==> src/rtl/gf8_horner_eval_if.sv <==
// Coefficient load, evaluation request and result handshake bundle for gf8_horner_eval.
interface gf8_horner_eval_if #(
  parameter int unsigned DEPTH = 8
);
  localparam int unsigned CW = $clog2(DEPTH + 1);

  logic          clear;
  logic          coef_valid;
  logic [2:0]    coef_data;
  logic          coef_last;
  logic          coef_ready;
  logic          eval_start;
  logic [2:0]    x_pt;
  logic          busy;
  logic          res_valid;
  logic [2:0]    res_data;
  logic          res_ready;
  logic [CW-1:0] n_coef;

  modport master (
    output clear, coef_valid, coef_data, coef_last, eval_start, x_pt, res_ready,
    input  coef_ready, busy, res_valid, res_data, n_coef
  );

  modport slave (
    input  clear, coef_valid, coef_data, coef_last, eval_start, x_pt, res_ready,
    output coef_ready, busy, res_valid, res_data, n_coef
  );
endinterface

==> src/rtl/gf8_horner_eval.sv <==
// Buffers up to DEPTH GF(2^3) coefficients and evaluates p(x) by Horner's rule.
// Define GF8_SERIAL_MUL_EN for a bit-serial multiplier (3 cycles per coefficient).
module gf8_horner_eval #(
  parameter int unsigned DEPTH = 8
) (
  input logic              clk,
  input logic              rst,
  gf8_horner_eval_if.slave bus
);
  localparam int unsigned CW = $clog2(DEPTH + 1);

  typedef enum logic [1:0] {
    LOAD  = 2'd0,
    READY = 2'd1,
    EVAL  = 2'd2,
    DONE  = 2'd3
  } state_t;

  state_t        state_q, state_d;
  logic [2:0]    buf_q [DEPTH];
  logic [2:0]    buf_d [DEPTH];
  logic [CW-1:0] n_q, n_d;
  logic [CW-1:0] idx_q, idx_d;
  logic [2:0]    acc_q, acc_d;
  logic [2:0]    x_q, x_d;
  logic [2:0]    cur_coef;
  logic [2:0]    step;
  logic          last_step;

`ifdef GF8_SERIAL_MUL_EN
  logic [1:0]    ph_q, ph_d;
  logic [2:0]    prod_q, prod_d;
  logic [2:0]    pp;
`endif

  // Multiply by x, reduced by x^3+x+1.
  function automatic logic [2:0] xtime(input logic [2:0] a);
    return {a[1:0], 1'b0} ^ (a[2] ? 3'b011 : 3'b000);
  endfunction

`ifndef GF8_SERIAL_MUL_EN
  // Full product, MSB-first shift-and-add over the three bits of b.
  function automatic logic [2:0] gf_mul(input logic [2:0] a, input logic [2:0] b);
    logic [2:0] p;
    p = 3'b000;
    for (int i = 2; i >= 0; i--) begin
      p = xtime(p) ^ (b[i] ? a : 3'b000);
    end
    return p;
  endfunction
`endif

  assign bus.coef_ready = (state_q == LOAD);
  assign bus.busy       = (state_q == EVAL) || (state_q == DONE);
  assign bus.res_valid  = (state_q == DONE);
  assign bus.res_data   = acc_q;
  assign bus.n_coef     = n_q;

  // Coefficient feeding the current Horner step.
  always_comb begin
    cur_coef = 3'b000;
    for (int unsigned i = 0; i < DEPTH; i++) begin
      if (CW'(i) == idx_q) cur_coef = buf_q[i];
    end
  end

  assign last_step = (idx_q == n_q - CW'(1));

  always_ff @(posedge clk or posedge rst) begin
    if (rst) begin
      state_q <= LOAD;
      n_q     <= '0;
      idx_q   <= '0;
      acc_q   <= 3'b000;
      x_q     <= 3'b000;
      for (int unsigned i = 0; i < DEPTH; i++) buf_q[i] <= 3'b000;
`ifdef GF8_SERIAL_MUL_EN
      ph_q    <= 2'd0;
      prod_q  <= 3'b000;
`endif
    end else begin
      state_q <= state_d;
      n_q     <= n_d;
      idx_q   <= idx_d;
      acc_q   <= acc_d;
      x_q     <= x_d;
      for (int unsigned i = 0; i < DEPTH; i++) buf_q[i] <= buf_d[i];
`ifdef GF8_SERIAL_MUL_EN
      ph_q    <= ph_d;
      prod_q  <= prod_d;
`endif
    end
  end

  // Next-state and datapath update; clear overrides everything.
  always_comb begin
    state_d = state_q;
    n_d     = n_q;
    idx_d   = idx_q;
    acc_d   = acc_q;
    x_d     = x_q;
    step    = 3'b000;
    for (int unsigned i = 0; i < DEPTH; i++) buf_d[i] = buf_q[i];
`ifdef GF8_SERIAL_MUL_EN
    ph_d    = ph_q;
    prod_d  = prod_q;
    pp      = 3'b000;
`endif

    if (bus.clear) begin
      state_d = LOAD;
      n_d     = '0;
      idx_d   = '0;
      acc_d   = 3'b000;
`ifdef GF8_SERIAL_MUL_EN
      ph_d    = 2'd0;
      prod_d  = 3'b000;
`endif
    end else begin
      unique case (state_q)
        LOAD: begin
          if (bus.coef_valid) begin
            for (int unsigned i = 0; i < DEPTH; i++) begin
              if (CW'(i) == n_q) buf_d[i] = bus.coef_data;
            end
            n_d = n_q + CW'(1);
            // A full buffer acts as an implicit last.
            if (bus.coef_last || (n_q == CW'(DEPTH - 1))) state_d = READY;
          end
        end
        READY: begin
          if (bus.eval_start) begin
            state_d = EVAL;
            acc_d   = 3'b000;
            idx_d   = '0;
            x_d     = bus.x_pt;
`ifdef GF8_SERIAL_MUL_EN
            ph_d    = 2'd0;
            prod_d  = 3'b000;
`endif
          end
        end
        EVAL: begin
`ifdef GF8_SERIAL_MUL_EN
          // One multiplier bit per cycle, MSB first; fold in the coefficient on the third.
          pp = xtime(prod_q) ^ (x_q[2'd2 - ph_q] ? acc_q : 3'b000);
          if (ph_q == 2'd2) begin
            step   = pp ^ cur_coef;
            acc_d  = step;
            prod_d = 3'b000;
            ph_d   = 2'd0;
            idx_d  = idx_q + CW'(1);
            if (last_step) state_d = DONE;
          end else begin
            prod_d = pp;
            ph_d   = ph_q + 2'd1;
          end
`else
          step  = gf_mul(acc_q, x_q) ^ cur_coef;
          acc_d = step;
          idx_d = idx_q + CW'(1);
          if (last_step) state_d = DONE;
`endif
        end
        DONE: begin
          if (bus.res_ready) state_d = READY;
        end
        default: state_d = LOAD;
      endcase
    end
  end
endmodule

==> src/flat_wrapper.sv <==
// flat-port wrapper written by rule: the top's interface ports become plain ports
module gf8_horner_eval_flat 
#(
  parameter int unsigned DEPTH = 8
)
  (clk, rst, bus_clear, bus_coef_valid, bus_coef_data, bus_coef_last, bus_eval_start, bus_x_pt, bus_res_ready, bus_coef_ready, bus_busy, bus_res_valid, bus_res_data, bus_n_coef);
  gf8_horner_eval_if #(.DEPTH(DEPTH)) bus_i ();
  input logic clk;
  input logic rst;
  input wire logic [$bits(bus_i.clear)-1:0] bus_clear;
  input wire logic [$bits(bus_i.coef_valid)-1:0] bus_coef_valid;
  input wire logic [$bits(bus_i.coef_data)-1:0] bus_coef_data;
  input wire logic [$bits(bus_i.coef_last)-1:0] bus_coef_last;
  input wire logic [$bits(bus_i.eval_start)-1:0] bus_eval_start;
  input wire logic [$bits(bus_i.x_pt)-1:0] bus_x_pt;
  input wire logic [$bits(bus_i.res_ready)-1:0] bus_res_ready;
  output wire logic [$bits(bus_i.coef_ready)-1:0] bus_coef_ready;
  output wire logic [$bits(bus_i.busy)-1:0] bus_busy;
  output wire logic [$bits(bus_i.res_valid)-1:0] bus_res_valid;
  output wire logic [$bits(bus_i.res_data)-1:0] bus_res_data;
  output wire logic [$bits(bus_i.n_coef)-1:0] bus_n_coef;
  assign bus_i.clear = bus_clear;
  assign bus_i.coef_valid = bus_coef_valid;
  assign bus_i.coef_data = bus_coef_data;
  assign bus_i.coef_last = bus_coef_last;
  assign bus_i.eval_start = bus_eval_start;
  assign bus_i.x_pt = bus_x_pt;
  assign bus_i.res_ready = bus_res_ready;
  assign bus_coef_ready = bus_i.coef_ready;
  assign bus_busy = bus_i.busy;
  assign bus_res_valid = bus_i.res_valid;
  assign bus_res_data = bus_i.res_data;
  assign bus_n_coef = bus_i.n_coef;
  gf8_horner_eval #(.DEPTH(DEPTH)) u_core (.clk(clk), .rst(rst), .bus(bus_i));
endmodule
==> config.mk <==
export PLATFORM = asap7
export DESIGN_NAME = gf8_horner_eval_flat
export DESIGN_NICKNAME = d
export VERILOG_FILES = /design/src/rtl/gf8_horner_eval_if.sv /design/src/rtl/gf8_horner_eval.sv /design/src/flat_wrapper.sv
export SDC_FILE = /design/constraint.sdc
export NUM_CORES = 1
export LEC_CHECK = 0
export ABC_AREA = 0
export BUFFER_PORTS_ARGS = -buffer_cell BUFx2_ASAP7_75t_R
export CORE_UTILIZATION = 45
export CORNER = TC
export DETAILED_ROUTE_END_ITERATION = 10
export PLACE_DENSITY = 0.67
export SETUP_SLACK_MARGIN = 2.0
export SLEW_MARGIN = 20
export SYNTH_ARGS = -nofsm -noshare
export SYNTH_HDL_FRONTEND = slang
export SYNTH_SLANG_ARGS = --single-unit
==> constraint.sdc <==
# times in ps, capacitances in fF
create_clock -name clk -period 792 [get_ports clk]
set_input_delay 237.6 -clock clk [delete_from_list [all_inputs] [get_ports clk]]
set_output_delay 237.6 -clock clk [all_outputs]
set_load 0.5 [all_outputs]
-- Word-level counts from Yosys, hierarchy flattened
Index checks and enable logic that the tools add are counted.
W data, S select, Z words.
- bits in registers: 40
- bits of input ports: 13
- logic and storage cells: 95
- $add $sub $neg: 3
- eq/ne operators: 24
- muxes and demuxes: 29
- bitwise logic cells: 6
- reduce and logical (&&, ||, !) cells: 20
- operators with widths (operator ; number):
    $mux W3 ; 13
    $eq A3 B4 Y1 const A ; 8
    $reduce_and A4 Y1 ; 8
    $mux W4 ; 5
    $eq A2 B4 Y1 const A ; 4
    $mux W2 ; 8
    $xor A3 B3 Y3 ; 5
    $ne A3 B3 Y1 const B ; 3
    $add A4 B1 Y4 const B ; 2
    $eq A1 B4 Y1 const A ; 2
    $logic_not A4 Y1 ; 2
    $pmux W2 S4 ; 1
    $pmux W4 S2 ; 1
    $ne A3 B2 Y1 const B ; 2
    $pmux W3 S2 ; 1
    $reduce_and A5 Y1 ; 1
    $eq A2 B2 Y1 const B ; 2
    $eq A4 B3 Y1 const B ; 1
    $eq A4 B4 Y1 ; 1
    $reduce_and A2 Y1 ; 2
    $reduce_bool A2 Y1 ; 2
    $sub A4 B1 Y4 const B ; 1
    $reduce_and A3 Y1 ; 1
    $reduce_bool A3 Y1 ; 1
    4 further kinds ; 5

-- Longest topological paths before layout
Gate-level depths: netlist (run 1).
- depth after elaboration: 12
- gate-level depth with buffers: 8
- mapped depth without buffers: 6

-- Worst setup path before layout (run 1)
OpenSTA, ideal clock, no wires.
- kind: input to register
- from: input port bus_clear
- to: register u_core.buf_q[21] (netlist bit)
- arrival time: 391.9 ps
- required time: 773.2 ps
- setup slack: 381.4 ps
- stages on the path: 6
- buffers on the path: 2
- path through: BUFx3 -> OR4x1 -> OR2x2 -> BUFx2 -> NAND2x1 -> OA21x2
- word-level cells in the longest chain between the ends: 2
- RTL lines (what ; line ; source):
    start: declaration ; flat_wrapper.sv:10 ; input wire logic [$bits(bus_i.clear)-1:0] bus_clear;
    $not A1 Y1 (no line) ; - ;
    $reduce_and A4 Y1 (no line) ; - ;
    end: declaration ; gf8_horner_eval.sv:20 ; logic [2:0] buf_q [DEPTH];
Every way passes these cells.
A chain may end at the register's enable or synchronous reset.

-- Worst setup path after layout (run 1)
- from: register u_core.n_q[0], in the netlist u_core.bus.n_coef[0]
- to: output port bus_n_coef[0]
- RTL lines (what ; line ; source):
    start: declaration ; gf8_horner_eval.sv:22 ; logic [CW-1:0] n_q, n_d;
    start signal: assignment ; gf8_horner_eval.sv:83 ; n_q <= n_d;
    end: declaration ; flat_wrapper.sv:21 ; output wire logic [$bits(bus_i.n_coef)-1:0] bus_n_coef;
No word-level cell between the ends.

==> run summary, run 1 <==
Drt drc: 0
Layout fillers: 437
Max-cap violation count: 0
Root Buffer: BUFx2
Congestion Overflow GR: 0
Hold_ws: 67.83 ps
CP max stage delay: 100 ps
Skew-Pair Late Insertion Delay: 54 ps
Mapped Area: 36.80 um2
Sink Count: 40
Max H-tree Level: 2
Cell taking the most area after synthesis: DFFASRHQNx1
Async S/R FF share, synth: 1.000
Post-synth top area share: 0.4120
Post-Syn Area per Cell: 0.1389 um2
TritonCTS clock tree: done
First-iteration detailed-routing DRC count: 56
Hold Path Class: register to register
Syn-to-layout area delta: 12.88%
Non-filler cells in the finished layout: 387
CP Launch Type: register
M3 wire length: 330 um
Die X: 11.04 um
Buffers & Inverters on Critical Path: 2
CTS max path bufs: 2
DR pass1 iterations: 4
Wire length of the first global-routing pass: 1122 um
TritonCTS buffer count: 5
Synth warn: 1
Sequential area share after synthesis: 0.4120
Vias in the first global route: 2408
Critical path endpoint category: output pin
Cells after Synth: 265
Fraction of layout cells with a size suffix above 1: 0.3302
Io pins: 23
Total GRT Usage: 0.07000
# diodes: 0
Post-layout net count: 333
WL/cell: 1.718 um
Minimum clock period: 472.9 ps
Main synth FF type: DFFASRHQNx1
Worst path required time: 554 ps
LEAKAGE: 0.03231 uW
Final WL: 665 um
Max Clock Freq: 2.114 GHz
Reg clk slew, reported paths: 37 ps
Area contributors post-synth: DFFASRHQNx1, NAND2x1, OA21x2, OR2x2, OR4x1
Largest net degree at the start of global routing: 41
Worst-path fanout max: 10
CP Class: register to output pin
Initial Util: 0.4608
Row cnt: 33
Inst Count DP: 379
Setup TNS: 0 ps
Number of distinct library cells after synthesis: 33
Critical-path top delay cell: DFFASRHQNx1
Clock skew: 5.683 ps
Final setup viols: 0
Crit-path leading delay family: flip-flops
Post-DRT Antenna Nets: 0
WP data arrival: 235 ps
CP Cell Sequence: INVx1, BUFx2
Die Footprint: 121.9 um2
Post-CTS Setup Repair Bufs: 0
Max IR drop VDD: 1021 uV
DP HPWL: 491.6 um
Wire length on M2: 267 um
IO buf count: 22
Vias: 2548
Hold Vio Cnt, Final: 0
Worst-Margin Slew: 136.9 ps
CTS Hold Bufs: 0
Post-CTS sizing: 0
Die Span Y: 11.04 um
Core area: 79.87 um2
PD cells: 4006 mW/mm2
Slew HR: 0.5723
DR vias/cell: 6.584
Total power: 166.4 uW
Flops & latches, synth: 40
Outcome: completed
Pins Over Slew Limit: 0
Unrepaired setup endpoints after global routing: no
GP Congestion: 0.5456
Final period util: 0.5972
M4 wire length: 45 um
state kept, by name, summed over array words and instances (netlist names):
register	count
u_core.buf_q	24
u_core.bus.n_coef	4
u_core.bus.res_data	3
u_core.idx_q	4
u_core.state_q	2
u_core.x_q	3
logic make-up after synthesis:
family                 Yosys count  share of synthesized area
buffers and inverters           37                    0.06260
XOR/XNOR                        11                    0.04873
AO/OA/AOI/OAI                   70                     0.2076
other                            1                   0.001189
flip-flops                      40                     0.4120
AND/OR/NAND/NOR                106                     0.2678
metrics by stage:
stage,setup slack [ps],utilization,area (um2)
final,319.1,0.5201,41.54
after global routing,310.7,0.5201,41.54
after CTS,320.8,0.5201,41.54
after detailed placement,358.8,0.5115,40.85
after global placement,359.7,0.5115,40.85
after floorplan,381.4,-,38.51
where the power goes:
group / internal (uW) / total (uW) / switching [uW]
combinational: 32.7 / 55.9 / 23.2
sequential: 64.4 / 78.3 / 13.9
clock: 13.1 / 32.2 / 19.1
total: 110 / 166 / 56.2
layout make-up:
cell class / instances / area, um2 / area share
Multi-Input combinational cell: 187 / 19.29 / 0.4644
Sequential cell: 40 / 15.16 / 0.3650
Tap cell: 66 / 1.925 / 0.04633
Tie cell: 40 / 1.750 / 0.04212
Timing Repair Buffer: 23 / 1.691 / 0.04072
Inverter: 23 / 1.035 / 0.02492
Clock buffer: 8 / 0.6853 / 0.01650
cells in the final DEF (no fill, tap or decap), types with 12 or more instances in the layout:
| cell type | n |
|---|---|
| OR3x1 | 12 |
| AND3x1 | 13 |
| OA21x2 | 28 |
| AO21x1 | 12 |
| DFFASRHQNx1 | 40 |
| NAND2x1 | 33 |
| BUFx2 | 29 |
| INVx1 | 21 |
| TIEHIx1 | 40 |
| OR2x2 | 15 |
| OR4x1 | 12 |
metal layers:
metal,part of all wire,global-route usage,vias to the layer above
M6,0,0,0
M5,0.032,0.01945,0
M4,0.068,0.01873,25
M1,-,-,972
M7,0,0,-
M2,0.40,0.1601,1430
M3,0.50,0.1431,121
final timing paths:
path / start / endpoint / slack (ps) / cells past startpoint
setup / recovery: u_core.bus.n_coef[0]$_DFFE_PP0P_ / bus_n_coef[0] / 319 / 2
max in group asynchronous: rst / u_core.buf_q[7]$_DFFE_PP0P_ / 540 / 3
hold reg to reg: u_core.buf_q[5]$_DFFE_PP0P_ / u_core.buf_q[5]$_DFFE_PP0P_ / 68 / 2
setup reg to reg: u_core.idx_q[1]$_DFFE_PP0P_ / u_core.bus.res_data[1]$_DFFE_PP0P_ / 444 / 6
hold / removal: u_core.buf_q[5]$_DFFE_PP0P_ / u_core.buf_q[5]$_DFFE_PP0P_ / 68 / 2
min in group asynchronous: rst / u_core.bus.n_coef[3]$_DFFE_PP0P_ / 214 / 3
worst register-to-register path, stage delays in order, from the launching register on:
cell         delay, ps
DFFASRHQNx1        119
OR2x2               47
OA211x2             38
OR4x1               44
OR2x2               27
OA33x2              40
NAND3x2             19
cell usage after synthesis, types with 2 or more instances:
| library cell | n |
|---|---|
| DFFASRHQNx1 | 40 |
| NAND2x1 | 33 |
| OA21x2 | 28 |
| INVx1 | 21 |
| OR2x2 | 15 |
| AND3x1 | 13 |
| AO21x1 | 12 |
| OR3x1 | 12 |
| OR4x1 | 12 |
| OA211x2 | 9 |
| OAI21x1 | 9 |
| AND2x2 | 8 |
| NOR2x1 | 8 |
| BUFx2 | 7 |
| XNOR2x2 | 7 |
| AO32x1 | 4 |
| BUFx3 | 4 |
| AOI22x1 | 3 |
| AO22x1 | 2 |
| BUFx6f | 2 |
| INVx2 | 2 |
| XNOR2x1 | 2 |
| XOR2x2 | 2 |
(Power assumes the default switching activity.)
==> inputs of run 2 (changes only) <==
--- a/config.mk
+++ b/config.mk
@@ -10,7 +10,7 @@
 export CORE_UTILIZATION = 45
 export CORNER = TC
 export DETAILED_ROUTE_END_ITERATION = 10
-export PLACE_DENSITY = 0.67
+export PLACE_DENSITY = 0.69
 export SETUP_SLACK_MARGIN = 2.0
 export SLEW_MARGIN = 20
 export SYNTH_ARGS = -nofsm -noshare
==> constraint.sdc (replaced) <==
# times in ps, capacitances in fF
create_clock -name clk -period 410 [get_ports clk]
set_input_delay 123 -clock clk [delete_from_list [all_inputs] [get_ports clk]]
set_output_delay 123 -clock clk [all_outputs]
set_load 0.5 [all_outputs]
==> run summary, run 2 (synthesis gave the netlist of run 1 again) <==
Wire length on M2: 265 um (-0.75%)
Syn-to-layout area delta: 12.60%
Hold path depth: 2 (unchanged)
Hold endpoint: u_core.buf_q[5]$_DFFE_PP0P_
Setup TNS: 0 ps (unchanged)
Final core utilization: 0.5188 (-0.001278)
LEAKAGE: 0.03216 uW (-0.45%)
Reg-to-reg endpoint: u_core.bus.res_data[1]$_DFFE_PP0P_
WP data arrival: 232 ps (-3 ps)
Sink Count: 40 (unchanged)
Sequential Power Share: 0.482 (+0.011)
CP Launch Type: register
Post-DRT Antenna Nets: 0 (unchanged)
Worst R2R Setup Slack: 64 ps (-380 ps)
Switching share of power: 0.3590 (+0.02104)
Root Buffer: BUFx2
R2R cell count: 6 (unchanged)
R2R Path Start: u_core.idx_q[1]$_DFFE_PP0P_
IO buf count: 22 (unchanged)
Pins Over Slew Limit: 0 (unchanged)
Skew-Pair Late Insertion Delay: 56 ps (about the same)
Hold Path Class: register to register
GP Congestion: 0.5342 (-2.1%)
Largest net degree at the start of global routing: 41 (unchanged)
Die Span Y: 11.04 um (unchanged)
Top reg by flops: u_core.buf_q
Worst-path fanout max: 10 (unchanged)
Pint: 202.8 uW (+84%)
Hold wc startpoint: u_core.buf_q[5]$_DFFE_PP0P_
Max IR drop VDD: 1872 uV (+83%)
Outcome: completed
Critical path endpoint category: output pin
# diodes: 0 (unchanged)
Post-CTS Setup Repair Bufs: 0 (unchanged)
Post-CTS sizing: 0 (unchanged)
Post-layout net count: 333 (unchanged)
Max-cap violation count: 0 (unchanged)
Worst-Margin Slew: 128.2 ps (-8.629 ps)
Die X: 11.04 um (unchanged)
CP Class: register to output pin
Total GRT Usage: 0.06997 (about the same)
Combinational Power Share: 0.340 (+0.004)
Congestion Overflow GR: 0 (unchanged)
Hold Vio Cnt, Final: 0 (unchanged)
WL/cell: 1.734 um (+0.90%)
Worst path required time: 287 ps (-267 ps)
Clock share of power: 0.178 (-0.015)
DR top layer: M5
Row cnt: 33 (unchanged)
Clock skew: 5.696 ps (+0.01341 ps)
Final period util: 0.8667
Io pins: 23 (unchanged)
Drt drc: 0 (unchanged)
CTS Hold Bufs: 0 (unchanged)
Vias in the first global route: 2258 (-6.2%)
DP HPWL: 491.3 um (about the same)
Die Footprint: 121.9 um2 (unchanged)
Core area: 79.87 um2 (unchanged)
Initial Util: 0.4608 (unchanged)
Slew HR: 0.5993 (+0.02697)
M4 wire length: 58 um (+29%)
Reg clk slew, reported paths: 41 ps (+4 ps)
Max reg flops: 24 (unchanged)
Final WL: 671 um (+0.90%)
Most frequent cells in the layout: DFFASRHQNx1, TIEHIx1, NAND2x1
DR pass1 iterations: 2 (-2)
Final setup viols: 0 (unchanged)
TritonCTS buffer count: 5 (unchanged)
CTS max path bufs: 2 (unchanged)
Minimum clock period: 355.3 ps
Max H-tree Level: 2 (unchanged)
First-iteration detailed-routing DRC count: 68 (+21%)
Vias: 2544 (-0.16%)
Wire length of the first global-routing pass: 1114 um (-0.71%)
Max Clock Freq: 2.814 GHz
Fraction of layout cells with a size suffix above 1: 0.3302 (unchanged)
TritonCTS clock tree: done
M3 wire length: 326 um (-1.2%)
Unrepaired setup endpoints after global routing: no
PD cells: 7637 mW/mm2 (+91%)
DR vias/cell: 6.574 (-0.16%)
Switch Pwr: 113.6 uW (+100%)
[run 2: cell count changes in the layout (fill, tap and decap cells not counted), sizes merged]
cell | before | now
BUF | 31 | 28
INV | 23 | 26
[run 2: final cells by class]
type / instances / area [um2]
multi-input cells: 187 / 19.29
fillers: 419 / 38.43
well taps: 66 / 1.925
clock inverters: 3 / 0.2187
repair buffers: 23 / 1.691
flip-flops and latches: 40 / 15.16
inverters: 23 / 1.035
tie cells: 40 / 1.750
clock buffers: 5 / 0.3645
[run 2: how the worst max path moves through the flow]
stage	startpoint	endpoint	slack [ps]	cells past startpoint
after CTS	u_core.bus.n_coef[0]$_DFFE_PP0P_	bus_n_coef[0]	53	2
after detailed placement	u_core.idx_q[1]$_DFFE_PP0P_	u_core.bus.res_data[1]$_DFFE_PP0P_	71	6
final	u_core.bus.n_coef[0]$_DFFE_PP0P_	bus_n_coef[0]	55	2
after global routing	u_core.bus.n_coef[0]$_DFFE_PP0P_	bus_n_coef[0]	42	2
after global placement	u_core.idx_q[1]$_DFFE_PP0P_	u_core.bus.res_data[1]$_DFFE_PP0P_	78	6
after floorplan	u_core.idx_q[0]$_DFFE_PP0P_	u_core.bus.res_data[1]$_DFFE_PP0P_	110	7
[run 2: worst max-delay path, stage by stage, from the launching register on]
cell         delay (ps)
DFFASRHQNx1          99
INVx1                48
BUFx2                30
[run 2: power by group through the flow]
stage / Combinational (uW) / Clock [uW] / Sequential, uW
6_report: 107 / 56.4 / 153
3_5_place_dp: 107 / 0 / 156
4_1_cts: 108 / 57.1 / 152
5_1_grt: 113 / 60.6 / 154
2_1_floorplan: 110 / 0 / 141
3_3_place_gp: 106 / 0 / 156
[run 2: layer usage]
metal  GRT usage  up-vias
M1             -      972
M2        0.1731     1425
M3        0.1314      126
M4       0.01873       21
M5       0.02048        0
M6             0        0
M7             0        -
[run 2: stage by stage]
stage          hold slack (ps)  area (um2)  total power (uW)  cells  setup WS [ps]
6_report                 68.19       41.44             316.4    387          54.66
5_1_grt                  70.89       41.44             327.3    387          41.51
4_1_cts                  68.01       41.44             316.9    387          53.14
3_3_place_gp             71.47       40.85             262.2    379          77.96
3_5_place_dp             70.68       40.85             262.8    379          71.28
2_1_floorplan            67.98       38.51             251.4    304          110.1
==> inputs of run 3 (changes only) <==
--- a/config.mk
+++ b/config.mk
@@ -6,11 +6,11 @@
 export NUM_CORES = 1
 export LEC_CHECK = 0
 export ABC_AREA = 0
-export BUFFER_PORTS_ARGS = -buffer_cell BUFx2_ASAP7_75t_R
 export CORE_UTILIZATION = 45
 export CORNER = TC
 export DETAILED_ROUTE_END_ITERATION = 10
-export PLACE_DENSITY = 0.69
+export DONT_BUFFER_PORTS = 1
+export PLACE_DENSITY = 0.66
 export SETUP_SLACK_MARGIN = 2.0
 export SLEW_MARGIN = 20
 export SYNTH_ARGS = -nofsm -noshare
==> run summary, run 3 (synthesis gave the netlist of run 1 again) <==
Outcome: completed
Post-CTS sizing: 0 (unchanged)
M4 wire length: 56 um (-3.4%)
Critical path endpoint category: output pin
R2R Path Start: u_core.idx_q[1]$_DFFE_PP0P_
Vias in the first global route: 2189 (-3.1%)
Critical-path top delay cell: DFFASRHQNx1
Worst R2R Setup Slack: 88 ps (+25 ps)
Skew-Pair Late Insertion Delay: 55 ps (about the same)
Final setup viols: 0 (unchanged)
TritonCTS clock tree: done
Top reg by flops: u_core.buf_q
Max-cap violation count: 0 (unchanged)
Die Footprint: 121.9 um2 (unchanged)
Io pins: 23 (unchanged)
Crit-path leading delay family: flip-flops
Max Clock Freq: 3.067 GHz (+9.0%)
Max H-tree Level: 2 (unchanged)
Buffers & Inverters on Critical Path: 1 (-1)
CP Launch Point: u_core.bus.n_coef[0]$_DFFE_PP0P_
Post-layout net count: 312 (-6.3%)
CP Launch Type: register
Root Buffer: BUFx2
R2R cell count: 7 (+1)
Final period util: 0.7954 (-0.07131)
First-iteration detailed-routing DRC count: 65 (-4.4%)
WP data arrival: 203 ps (-29 ps)
Worst-path fanout max: 10 (unchanged)
Core area: 79.87 um2 (unchanged)
Setup TNS: 0 ps (unchanged)
Die X: 11.04 um (unchanged)
Drt drc: 0 (unchanged)
Worst-Margin Slew: 127.1 ps (-1.133 ps)
DR vias/cell: 6.697 (+1.9%)
Post-CTS Setup Repair Bufs: 0 (unchanged)
Reg clk slew, reported paths: 40 ps (about the same)
DR pass1 iterations: 3 (+1)
Minimum clock period: 326.1 ps (-29.24 ps)
Fraction of layout cells with a size suffix above 1: 0.2833 (-0.04688)
Reg-to-reg endpoint: u_core.bus.res_data[0]$_DFFE_PP0P_
Die Span Y: 11.04 um (unchanged)
Critical path depth in cells: 1 (-1)
Max IR drop VDD: 1515 uV (-19%)
Clock skew: 5.402 ps (-0.2946 ps)
Pins Over Slew Limit: 0 (unchanged)
Wire length on M2: 260 um (-1.9%)
Syn-to-layout area delta: 8.874%
Sink Count: 40 (unchanged)
Wire length of the first global-routing pass: 1068 um (-4.1%)
Congestion Overflow GR: 0 (unchanged)
Hold wc startpoint: bus_coef_data[2]
CTS max path bufs: 2 (unchanged)
CTS Hold Bufs: 0 (unchanged)
Final WL: 660 um (-1.6%)
Unrepaired setup endpoints after global routing: no
Total GRT Usage: 0.06802 (-0.001949)
Hold Path Class: primary input to register
M3 wire length: 316 um (-3.1%)
Largest net degree at the start of global routing: 41 (unchanged)
Non-filler cells in the finished layout: 366 (-5.4%)
CP Cell Sequence: INVx1
Hold endpoint: u_core.buf_q[20]$_DFFE_PP0P_
Worst path required time: 287 ps (about the same)
DP HPWL: 485.9 um (-1.1%)
LEAKAGE: 0.03064 uW (-4.7%)
Most frequent cells in the layout: DFFASRHQNx1, TIEHIx1, NAND2x1
Hold Vio Cnt, Final: 0 (unchanged)
Max reg flops: 24 (unchanged)
Final core utilization: 0.5016 (-0.01716)
GP Congestion: 0.5597 (+4.8%)
Post-DRT Antenna Nets: 0 (unchanged)
Multi-input logic area: 19.29 um2 (unchanged)
TritonCTS buffer count: 5 (unchanged)
Row cnt: 33 (unchanged)
Register area: 15.16 um2 (unchanged)
PD cells: 7949 mW/mm2 (+4.1%)
CP max stage delay: 98 ps (about the same)
Vias: 2451 (-3.7%)
# diodes: 0 (unchanged)
Slew HR: 0.6028 (+0.003541)
CP Class: register to output pin
Inst Count DP: 358 (-5.5%)
IO buf count: 0 (-100%)
Hold path depth: 1 (-1)
Initial Util: 0.4608 (unchanged)
Layout fillers: 426 (+1.7%)
WL/cell: 1.803 um (+4.0%)
-- run 3: changes by cell type in the layout (fill, tap and decap cells not counted), sizes merged --
cell / before / now
INV: 26 / 25
BUF: 28 / 8
-- run 3: cell type report --
cell class                 count  share of cell area
multi-input combinational    187              0.4814
sequential                    40              0.3785
tap                           66             0.04803
tie                           40             0.04367
inverter                      23             0.02584
clock buffer                   6             0.01419
timing repair buffer           2            0.004367
clock inverter                 2            0.004003
-- run 3: stage by stage --
step                power [uW]  hold slack [ps]  area [um2]  setup slack (ps)
floorplan                251.4            67.98       38.51             110.1
global placement         256.2            70.82       39.34             96.95
detailed placement       256.4            70.61       39.34             93.57
CTS                      319.4            64.05       40.07             81.33
global route             329.2            60.67       40.07             73.10
finish                   318.5            65.16       40.07             83.90
-- run 3: worst max-delay path by stage --
stage | to | slack, ps
final | bus_n_coef[0] | 84
after global routing | bus_n_coef[0] | 73
after CTS | bus_n_coef[0] | 81
after detailed placement | u_core.bus.res_data[1]$_DFFE_PP0P_ | 94
after global placement | u_core.bus.res_data[1]$_DFFE_PP0P_ | 97
after floorplan | u_core.bus.res_data[1]$_DFFE_PP0P_ | 110
-- run 3: power by group --
part / total, uW / switching [uW] / internal, uW
registers: 152 / 28.2 / 124
logic: 101 / 41.2 / 59.6
clock network: 65.3 / 40.4 / 24.8
-- run 3: layer usage --
layer / part of all wire / track usage
M2: 0.39 / 0.1597
M6: 0 / 0
M4: 0.085 / 0.02398
M5: 0.041 / 0.02491
M7: 0 / 0
M3: 0.48 / 0.1269
